`src/rtl/aer_receiver.sv`:
```
// Dual-rail AER receiver: synchronizes the rails, settles and 4-phase acknowledges
// each symbol, and parses CTRL/ch/dir/CTRL frames into event pulses.
module aer_receiver #(
  parameter int unsigned SETTLE = 2
) (
  input  logic       clk,
  input  logic       reset,
  input  logic       bit0,
  input  logic       bit1,
  output logic       ack,
  output logic       ev_valid,
  output logic       ev_ch,
  output logic       ev_up,
  output logic       frame_err,
  output logic [7:0] ev_count
);

  localparam logic [1:0] SYM_NULL    = 2'b00;
  localparam logic [1:0] SYM_CTRL    = 2'b11;
  localparam logic [3:0] SETTLE_LAST = 4'(SETTLE - 1);

  typedef enum logic [1:0] {HS_IDLE, HS_SETTLE, HS_ACKED} hs_state_t;
  typedef enum logic [1:0] {PS_WAIT_FS, PS_GET_CH, PS_GET_DIR, PS_WAIT_FE} ps_state_t;

  logic [1:0] sync0_r;
  logic [1:0] sync1_r;
  logic [1:0] sym_s;
  logic [1:0] sym_r;
  logic [3:0] cnt_r;
  logic       accept_s;
  logic       ack_r;
  hs_state_t  hs_r;
  ps_state_t  ps_r;
  logic       ch_r;
  logic       up_r;
  logic       ev_valid_r;
  logic       ev_ch_r;
  logic       ev_up_r;
  logic       frame_err_r;
  logic [7:0] ev_count_r;

  // Two-flop synchronizers for each rail
  always_ff @(posedge clk or posedge reset) begin
    if (reset) begin
      sync0_r <= 2'b00;
      sync1_r <= 2'b00;
    end else begin
      sync0_r <= {sync0_r[0], bit0};
      sync1_r <= {sync1_r[0], bit1};
    end
  end

  assign sym_s = {sync1_r[1], sync0_r[1]};

  // Symbol accepted when a non-NULL value has been stable for SETTLE cycles
  always_comb begin
    accept_s = 1'b0;
    if ((hs_r == HS_SETTLE) && (sym_s != SYM_NULL) && (sym_s == sym_r) &&
        (cnt_r == SETTLE_LAST)) begin
      accept_s = 1'b1;
    end else begin
      accept_s = 1'b0;
    end
  end

  // Handshake FSM: settle, acknowledge, wait for return to NULL
  always_ff @(posedge clk or posedge reset) begin
    if (reset) begin
      hs_r  <= HS_IDLE;
      cnt_r <= 4'd0;
      sym_r <= SYM_NULL;
      ack_r <= 1'b0;
    end else begin
      case (hs_r)
        HS_IDLE: begin
          if (sym_s != SYM_NULL) begin
            hs_r  <= HS_SETTLE;
            cnt_r <= 4'd0;
            sym_r <= sym_s;
          end
        end
        HS_SETTLE: begin
          if (sym_s == SYM_NULL) begin
            hs_r  <= HS_IDLE;
            cnt_r <= 4'd0;
          end else if (sym_s != sym_r) begin
            sym_r <= sym_s;
            cnt_r <= 4'd0;
          end else if (accept_s) begin
            ack_r <= 1'b1;
            hs_r  <= HS_ACKED;
          end else begin
            cnt_r <= cnt_r + 4'd1;
          end
        end
        HS_ACKED: begin
          // Only the return to NULL matters here; each symbol is taken once
          if (sym_s == SYM_NULL) begin
            ack_r <= 1'b0;
            hs_r  <= HS_IDLE;
          end
        end
        default: begin
          hs_r  <= HS_IDLE;
          ack_r <= 1'b0;
        end
      endcase
    end
  end

  // Frame parser: CTRL, channel, direction, CTRL
  always_ff @(posedge clk or posedge reset) begin
    if (reset) begin
      ps_r        <= PS_WAIT_FS;
      ch_r        <= 1'b0;
      up_r        <= 1'b0;
      ev_valid_r  <= 1'b0;
      ev_ch_r     <= 1'b0;
      ev_up_r     <= 1'b0;
      frame_err_r <= 1'b0;
      ev_count_r  <= 8'd0;
    end else begin
      ev_valid_r  <= 1'b0;
      frame_err_r <= 1'b0;
      if (accept_s) begin
        case (ps_r)
          PS_WAIT_FS: begin
            if (sym_s == SYM_CTRL) begin
              ps_r <= PS_GET_CH;
            end else begin
              frame_err_r <= 1'b1;
            end
          end
          PS_GET_CH: begin
            if (sym_s == SYM_CTRL) begin
              frame_err_r <= 1'b1;
            end else begin
              ch_r <= sym_s[1];
              ps_r <= PS_GET_DIR;
            end
          end
          PS_GET_DIR: begin
            if (sym_s == SYM_CTRL) begin
              frame_err_r <= 1'b1;
              ps_r        <= PS_GET_CH;
            end else begin
              up_r <= sym_s[1];
              ps_r <= PS_WAIT_FE;
            end
          end
          PS_WAIT_FE: begin
            if (sym_s == SYM_CTRL) begin
              ev_valid_r <= 1'b1;
              ev_ch_r    <= ch_r;
              ev_up_r    <= up_r;
              ev_count_r <= ev_count_r + 8'd1;
            end else begin
              frame_err_r <= 1'b1;
            end
            ps_r <= PS_WAIT_FS;
          end
          default: ps_r <= PS_WAIT_FS;
        endcase
      end
    end
  end

  assign ack       = ack_r;
  assign ev_valid  = ev_valid_r;
  assign ev_ch     = ev_ch_r;
  assign ev_up     = ev_up_r;
  assign frame_err = frame_err_r;
  assign ev_count  = ev_count_r;

endmodule

```
`config.mk`:
```
export PLATFORM = asap7
export DESIGN_NAME = aer_receiver
export DESIGN_NICKNAME = d
export VERILOG_FILES = /design/src/rtl/aer_receiver.sv
export SDC_FILE = /design/constraint.sdc
export NUM_CORES = 1
export LEC_CHECK = 0
export BUFFER_PORTS_ARGS = -buffer_cell BUFx4_ASAP7_75t_R
export CORE_MARGIN = 1
export CORE_UTILIZATION = 37
export CORNER = BC
export DETAILED_ROUTE_END_ITERATION = 10
export HOLD_SLACK_MARGIN = 2.0
export MAX_ROUTING_LAYER = M5
export PLACE_DENSITY = 0.6
export SLEW_MARGIN = 0
export SYNTH_ARGS = -nofsm -noshare
export SYNTH_HDL_FRONTEND = slang
export SYNTH_SLANG_ARGS = --single-unit
```
`constraint.sdc`:
```
# times in ps, capacitances in fF
create_clock -name clk -period 342 [get_ports clk]
set_input_delay 34.2 -clock clk [delete_from_list [all_inputs] [get_ports clk]]
set_output_delay 34.2 -clock clk [all_outputs]
set_load 2 [all_outputs]
```
======== Word level (Yosys, flattened, before mapping) ========
Index checks and enable logic that the tools add are counted.
storage, ports and cells
  word-level logic and storage cells ...... 87
  register bits ........................... 29
  input bits .............................. 4
  output and inout bits ................... 13
cells by class
  bitwise gates (word level) .............. 2
  mux-type cells .......................... 31
  reductions and logical operators ........ 18
  $add $sub $neg .......................... 2
  eq/ne operators ......................... 20
operators with widths
  kind                                           count
  two-way mux 2 bit                              11
  two-way mux 4 bit                              4
  AND reduction 3 bit                            5
  != test 2 bit, second input constant           7
  two-way mux 1 bit                              10
  adder 8 x 1 -> 8 bit, second input constant    1
  == test 2 bit, second input constant           4
  one-hot mux 2 bit (4 select lines)             1
  one-hot mux 4 bit (2 select lines)             1
  AND reduction 4 bit                            2
  logical NOT 2 bit                              3
  one-hot mux 2 bit (3 select lines)             1
  AND reduction 5 bit                            1
  adder 4 x 1 -> 4 bit, second input constant    1
  == test 2 x 1 -> 1 bit, second input constant  2
  == test 4 x 1 -> 1 bit, second input constant  1
  != test 4 x 2 -> 1 bit, second input constant  1
  one-hot mux 2 bit (2 select lines)             1
  nonzero test 2 bit                             2
  OR reduction 2 bit                             2
  logical AND 1 bit                              3
  != test 3 x 2 -> 1 bit, second input constant  1
  != test 3 bit, second input constant           1
  one-hot mux 1 bit (3 select lines)             1
  other kinds (5)                                6

======== Longest topological paths before layout ========
Gate-level depths: netlist of run 1.
  depth in word-level cells ............... 9
  gate-level depth with buffers ........... 6
  depth with buffers taken out ............ 4

======== Worst setup path after synthesis of run 1 ========
Ideal clock, no wire load.
  path kind ............................... register to register
  from .................................... reg sync1_r[1]
  to ...................................... reg ev_count_r[2] (netlist: ev_count[2])
  stages on the path, launching flop included .. 6
  buffers on the path ..................... 1
  period minus slack after synthesis ...... 200.4 ps
  setup time .............................. 15.3 ps
  setup slack ............................. 141.6 ps
  data arrival time ....................... 185.1 ps
  data required time ...................... 326.7 ps
  cells stage by stage .................... DFFASRHQNx1 > OR4x1 > OR5x1 > BUFx6f > OR5x1 > XNOR2x1
on the way
  cells in the longest elaborated chain, start to end .. 6
  elaborated cells between the ends (all ways) .. 8
  those cells by class .................... eq/ne (2); mux (1); reduce/logical (5)
RTL lines
  item                               line  RTL
  start, declared                    26    logic [1:0] sync1_r;
  start signal, assigned             49    sync1_r <= {sync1_r[0], bit1};
  nonzero test 2 bit                 58    if ((hs_r == HS_SETTLE) && (sym_s != SYM_NULL) && (sym_s == sym_r) &&
  logical AND 1 bit (3 in series)    58
  two-way mux 1 bit                  58
  AND reduction 3 bit (no line) (*)  n/a
  end signal, assigned               156   ev_count_r <= ev_count_r + 8'd1;
  end, declared                      40    logic [7:0] ev_count_r;
Mark *: on every way between the ends. The rest lies on a longest branch, timed or not.
A chain may end at the register's enable or synchronous reset.

======== Final worst setup path of run 1 ========
  from .................................... reg sync0_r[1]
  to ...................................... reg ev_count_r[5] (netlist: ev_count[5])
on the way
  cells in the longest elaborated chain, start to end .. 6
  elaborated cells between the ends (all ways) .. 8
  those cells by class .................... eq/ne (2); mux (1); reduce/logical (5)
RTL lines
  item                               line  RTL
  start, declared                    25    logic [1:0] sync0_r;
  start signal, assigned             48    sync0_r <= {sync0_r[0], bit0};
  nonzero test 2 bit                 58
  logical AND 1 bit (3 in series)    58
  two-way mux 1 bit                  58
  AND reduction 3 bit (no line) (*)  n/a
Marked as above.

==> key figures, run 1 <==
Timing
  • Max-slew violations: 0
  • Final setup vio count: 0
  • Minimum clock period: 225.8 ps
  • Fin. Hold Viols: 0
  • Clock Skews: 3.319 ps
  • Slew at the pin closest to its max-slew limit: 181.0 ps
  • F_max: 4429 MHz
  • Final TNS setup: 0 ps
  • Max-slew headroom: 43.44%
  • Crit share post-route: 66.01%
  • RSZ-0062 raised after global routing: no

Pwr
  • Internal power: 0.0001768 W
  • Clock share of power: 30.4%
  • Part of the power in combinational logic: 27.1%
  • Switching share of power: 35.14%
  • Worst VDD drop: 2.008 mV
  • Power Density: 10,040 mW/mm2
  • Seq pwr share: 42.4%
  • NetSw: 0.00009583 W
  • Leak: 12.49 nW

Yosys
  • Cell taking the most area after synthesis: DFFASRHQNx1
  • Largest cells by area after synthesis: DFFASRHQNx1, INVx1, XNOR2x1
  • Dominant synthesized flop cell: DFFASRHQNx1
  • Fraction of registers with async set/reset: 100.0%
  • Yosys reg bits: 29
  • Syn Area/Cell: 0.1524 um2
  • Cell count after synthesis: 147
  • Cell Area, Synth: 22.41 um2
  • Post-synth top area share: 49.06%
  • Synth cell types: 32
  • Ys Warns: 1
  • Post-synthesis sequential area ratio: 49.06%

Clock tree
  • Max Buffers Root-to-Sink: 2
  • Post_cts resized: 0
  • Number of buffers created by CTS: 5
  • CTS tree: built
  • Clock slew at reported path FFs: 21 ps
  • Clk root buf: BUFx2
  • Post-CTS Setup Inserts: 0
  • CTS H-tree lvls: 2
  • TritonCTS Sinks: 29
  • Clock Latency Late Sink: 36 ps

Cells and area
  • Ant diodes: 0
  • Nets: 199
  • Core Util, Final: 46.50%
  • P&R area growth vs syn: 21.15%
  • Final Instance Count excl. Fillers: 252
  • Layout cell share with drive strength beyond 1: 26.02%

Placement
  • DP Wirelength: 277.5 um
  • Inst Count DP: 242
  • Gpl congestion: 0.5212
  • IO Port Bufs: 16

Detailed routing
  • Wire per inst: 1.492 um
  • DR vias: 1,524
  • DRT iter0 DRCs: 29
  • Total Wirelength: 376 um
  • DRT antenna net count: 0
  • Number of remaining DRC errors: 0
  • M3 Wirelength: 189 um
  • DR vias/cell: 6.048
  • WL M4: 22 um
  • Top layer reached by signal wires: M5
  • Routed M2 length: 152 um
  • DRT Pass-1 Iters: 2

Outcome
  • Status: finished, final reports clean

Worst setup path
  • Nature of the critical path startpoint: flip-flop
  • Crit-path max FO: 10
  • Worst Path Arrival: 250 ps
  • Data required, critical path: 366 ps
  • Crit Path Category: reg2reg
  • Crit. End Element: flip-flop

Global route
  • Vias in the first global route: 1,381
  • GR Overflow Total: 0
  • Largest net degree at the start of global routing: 30
  • First-pass GRT wire length: 636 um
  • Overall Global Routing Usage: 6.707%

Floorplan
  • Ports: 17
  • Core Area: 58.38 um2
  • Die Span Y: 9.782 um
  • Row Count: 28
  • Die Area: 95.69 um2
  • Chip Width: 9.782 um
  • Starting Density: 38.39%

Job
  • Max-cap viol count: 0

Worst hold path
  • Min-Delay Path Class: in2reg
==> cells by family after synthesis <==
| group | share of synthesized area [%] |
|---|---|
| AOI/OAI and AO/OA | 13.86 |
| xor gates and xnor gates | 8.328 |
| buffers and inverters | 8.263 |
| DFF | 49.06 |
| other | 0.1952 |
| and+or+nand+nor | 20.30 |
==> state kept, by name, indices dropped and copies added (netlist names) <==
name and cells:
ch_r 1, ev_count 8, hs_r 2, sym_r 2
ack 1, frame_err 1, sync1_r 2, ev_valid 1
ps_r 2, ev_ch 1, sync0_r 2, ev_up 1
cnt_r 4, up_r 1
==> power by group through the flow <==
stage                     clock network (W)  registers (W)  logic [W]
after floorplan                           0       0.000115  0.0000643
after CTS                         0.0000846       0.000116  0.0000743
after detailed placement                  0       0.000119  0.0000736
after global routing              0.0000890       0.000117  0.0000775
after global placement                    0       0.000118  0.0000728
final                             0.0000830       0.000116  0.0000740
==> path summary, 6_finish.rpt <==
check | from | to | slack, ps | cells after the start
worst max-delay path | sync0_r[1] | ev_count[5] | 116 | 4
worst min-delay path | bit1 | sync1_r[0] | 11 | 2
worst max register to register | sync0_r[1] | ev_count[5] | 116 | 4
worst min register to register | sync1_r[0] | sync1_r[1] | 31 | 1
max in group asynchronous | reset | ps_r[0] | 266 | 2
min in group asynchronous | reset | ev_count[7] | 46 | 2
==> metal layers <==
layer,track usage (%),vias to the layer above
M1,-,559
M2,11.16,888
M3,10.01,63
M4,2.053,14
M5,2.052,0
M6,-,0
M7,-,-
==> through the flow <==
step | power (W) | worst slack [ps] | hold slack (ps) | instance area (um2)
3_5_place_dp | 0.0001923 | 121.4 | 31.28 | 26.32
2_1_floorplan | 0.0001794 | 141.6 | 24.23 | 23.63
4_1_cts | 0.0002748 | 118.7 | 9.743 | 27.15
5_1_grt | 0.0002833 | 113.8 | 7.611 | 27.15
3_3_place_gp | 0.0001910 | 125.5 | 31.91 | 26.32
6_report | 0.0002727 | 116.2 | 11.01 | 27.15
==> placed cells by master, fill, tap and decap left out, drive strengths merged, types with 2 or more instances in the layout <==
cell and instances:
AO32 2, OA21 2, BUF 25, DFFASRHQN 29, AND3 4, AND4 5
AO221 3, AND2 6, INV 30, AND5 2, OA211 4, OR5 4
OR4 8, TIEHI 29, AO21 5, NAND2 5, OR3 4, NOR2 6
OA22 2, OAI21 2, XNOR2 10, AOI21 3
==> cell type report <==
class                   instances  area [um2]
repair buffers                 18       1.779
tie cells                      29       1.268
multi-input cells              83       9.521
clock buffers                   7      0.6124
inverters                      29       1.268
clock inverters                 1     0.07290
well taps                      56       1.633
flip-flops and latches         29       10.99
fillers                       292       31.23
==> repair_timing <==
item / in CTS / in global routing
hold buffers: 2 / 0
setup endpoints to repair: 0 / 0
hold endpoints to repair: 2 / 0
==> critical path, stage by stage, from the launching register on <==
cell,delay [ps]
DFFASRHQNx1,66
OR4x1,37
OR5x1,56
OR5x1,42
XNOR2x1,10
==> synth_stat cells (2+ instances only) <==
cell type    count
BUFx2            2
AO21x1           5
DFFASRHQNx1     29
INVx1           29
NOR2x1           6
AND4x1           4
OA22x2           2
AOI21x1          3
NAND2x1          5
AND5x1           2
XNOR2x1          7
OR3x1            4
AND2x2           6
XNOR2x2          3
OR4x2            5
OAI21x1          2
BUFx6f           3
OA21x2           2
AO32x1           2
AO221x1          3
OR5x1            4
OA211x2          4
OR4x1            3
AND3x1           4
Power figures use the tool's default switching activity.
==> run 2, diff against run 1 <==
==> constraint.sdc (replaced) <==
# times in ps, capacitances in fF
create_clock -name clk -period 230 [get_ports clk]
set_input_delay 23 -clock clk [delete_from_list [all_inputs] [get_ports clk]]
set_output_delay 23 -clock clk [all_outputs]
set_load 2 [all_outputs]
==> run 2 against run 1 <==
Sequential cell count unchanged. Via count down 1.9%. Global-route usage about the same. Clock skew up 0.061 ps. Core utilization up 1.5 points. Largest power group unchanged. Sequential share of layout area down 1.3 points.
==> key figures, run 2 (synthesis results as in run 1) <==
Timing
  • Final setup margin: 24.15 ps (was 116.2 ps)
  • Hold WS: 6.341 ps (was 11.01 ps)
  • Max-slew headroom: 73.49% (was 43.44%)
  • Minimum clock period: 205.9 ps (was 225.8 ps)
  • Crit share post-route: 89.50% (was 66.01%)
  • Final TNS setup: 0 ps (unchanged)
  • Slew at the pin closest to its max-slew limit: 84.82 ps (was 181.0 ps)
  • Max-slew violations: 0 (unchanged)
  • RSZ-0062 raised after global routing: no (unchanged)
  • Final setup vio count: 0 (unchanged)
  • Clock Skews: 3.380 ps (was 3.319 ps)
  • F_max: 4858 MHz (was 4429 MHz)
  • Fin. Hold Viols: 0 (unchanged)

Floorplan
  • Die Span Y: 9.782 um (unchanged)
  • Ports: 17 (unchanged)
  • Die Area: 95.69 um2 (unchanged)
  • Chip Width: 9.782 um (unchanged)
  • Core Area: 58.38 um2 (unchanged)
  • Starting Density: 38.39% (unchanged)
  • Row Count: 28 (unchanged)

Worst setup path
  • Reg2reg path depth: 5 (was 4)
  • Reg-to-reg critical path endpoint: ps_r[1] (was ev_count[5])
  • Worst r2r src: sync0_r[1] (unchanged)
  • Nature of the critical path startpoint: flip-flop (unchanged)
  • Worst Setup SP: sync0_r[1] (unchanged)
  • Data required, critical path: 254 ps (was 366 ps)
  • Worst Setup EP: ps_r[1] (was ev_count[5])
  • Worst Path Arrival: 230 ps (was 250 ps)
  • Reg2reg setup slack: 24 ps (was 116 ps)
  • Crit. End Element: flip-flop (unchanged)
  • Crit-path max FO: 12 (was 10)
  • Crit Path Category: reg2reg (unchanged)

Detailed routing
  • DRT iter0 DRCs: 40 (was 29)
  • WL M4: 25 um (was 22 um)
  • Number of remaining DRC errors: 0 (unchanged)
  • Routed M2 length: 140 um (was 152 um)
  • DRT antenna net count: 0 (unchanged)
  • DR vias: 1,495 (was 1,524)
  • DRT Pass-1 Iters: 2 (unchanged)
  • DR vias/cell: 5.750 (was 6.048)
  • Total Wirelength: 371 um (was 376 um)
  • M3 Wirelength: 190 um (was 189 um)
  • Wire per inst: 1.427 um (was 1.492 um)

Cells and area
  • P&R area growth vs syn: 25.12% (was 21.15%)
  • Nets: 207 (was 199)
  • Filler cells: 306 (was 292)
  • FF+latch area: 10.99 um2 (unchanged)
  • Ant diodes: 0 (unchanged)
  • Commonest cells after routing, fill and taps aside: INVx1, DFFASRHQNx1, TIEHIx1, BUFx4, BUFx2 (unchanged)
  • Number of flip-flops under the largest register name: 8 (unchanged)
  • Layout cell share with drive strength beyond 1: 28.92% (was 26.02%)
  • Multi-input logic area: 9.521 um2 (unchanged)

Clock tree
  • Clock Latency Late Sink: 36 ps (about the same)
  • Post-CTS Setup Inserts: 0 (unchanged)
  • CTS tree: built (unchanged)
  • Number of buffers created by CTS: 5 (unchanged)
  • Clock slew at reported path FFs: 21 ps (about the same)
  • TritonCTS Sinks: 29 (unchanged)
  • Post_cts resized: 0 (unchanged)
  • Hold_buf cts: 4 (was 2)
  • CTS H-tree lvls: 2 (unchanged)
  • Max Buffers Root-to-Sink: 2 (unchanged)
  • Clk root buf: BUFx2 (unchanged)

Pwr
  • Worst VDD drop: 4.302 mV (was 2.008 mV)
  • Leak: 13.35 nW (was 12.49 nW)
  • Power Density: 15,980 mW/mm2 (was 10,040 mW/mm2)

Job
  • Max-cap viol count: 0 (unchanged)

Global route
  • First-pass GRT wire length: 640 um (was 636 um)
  • Overall Global Routing Usage: 6.675% (was 6.707%)
  • Vias in the first global route: 1,468 (was 1,381)
  • GR Overflow Total: 0 (unchanged)
  • Largest net degree at the start of global routing: 17 (was 30)

Placement
  • DP Wirelength: 288.1 um (was 277.5 um)
  • IO Port Bufs: 16 (unchanged)
  • Gpl congestion: 0.5699 (was 0.5212)
  • Pre-CTS WS: 27.17 ps (was 121.4 ps)

Worst hold path
  • Min-Delay Path Class: in2async (was in2reg)

Outcome
  • Status: finished, final reports clean (unchanged)
## run 2: changes by cell type in the layout (fill, tap and decap cells not counted), sizes merged
cell  change
INV       -1
BUF       +9
## run 2: stage by stage
step	area [um2]	power [W]	std cells	utilization, %
2_1_floorplan	23.63	0.0002667	175	-
3_3_place_gp	26.84	0.0002921	248	45.98
3_5_place_dp	26.84	0.0002933	248	45.98
4_1_cts	28.04	0.0004519	260	48.03
5_1_grt	28.04	0.0004637	260	48.03
6_report	28.04	0.0004482	260	48.03
## run 2: worst min path at each step
stage	startpoint	end	slack [ps]	depth (start not counted)
detailed placement	bit0	sync0_r[0]	29	1
floorplan	bit0	sync0_r[0]	13	0
global placement	bit0	sync0_r[0]	29	1
global route	reset	sync0_r[0]	6	2
CTS	reset	sync0_r[1]	6	2
finish	reset	sync0_r[0]	6	2
## run 2: worst max-delay path: stages (launching register included)
cell and delay, ps:
DFFASRHQNx1 45, BUFx3 21, XNOR2x2 30, AO22x1 39, NAND2x1 31, AO221x1 25
## run 2: layout make-up
class	instances	share of cell area (%)
clock buffer	8	3.224
inverter	29	4.524
multi-input combinational	83	33.96
sequential	29	39.21
tap	56	5.824
tie	29	4.524
timing repair buffer	26	8.736
## run 2: report_power, final
part	total, W	internal [W]	switching [W]
combinational	0.000127	0.0000607	0.0000659
clock	0.000158	0.0000929	0.0000651
sequential	0.000164	0.000153	0.0000109
## run 2: routing by layer
metal / vias up / GRT usage (%) / share of wire (%)
M2: 841 / 10.64 / 38
M7: - / - / 0
M6: 0 / - / 0
M1: 574 / - / -
M5: 0 / 2.052 / 3.8
M3: 64 / 10.27 / 51
M4: 16 / 2.137 / 6.7
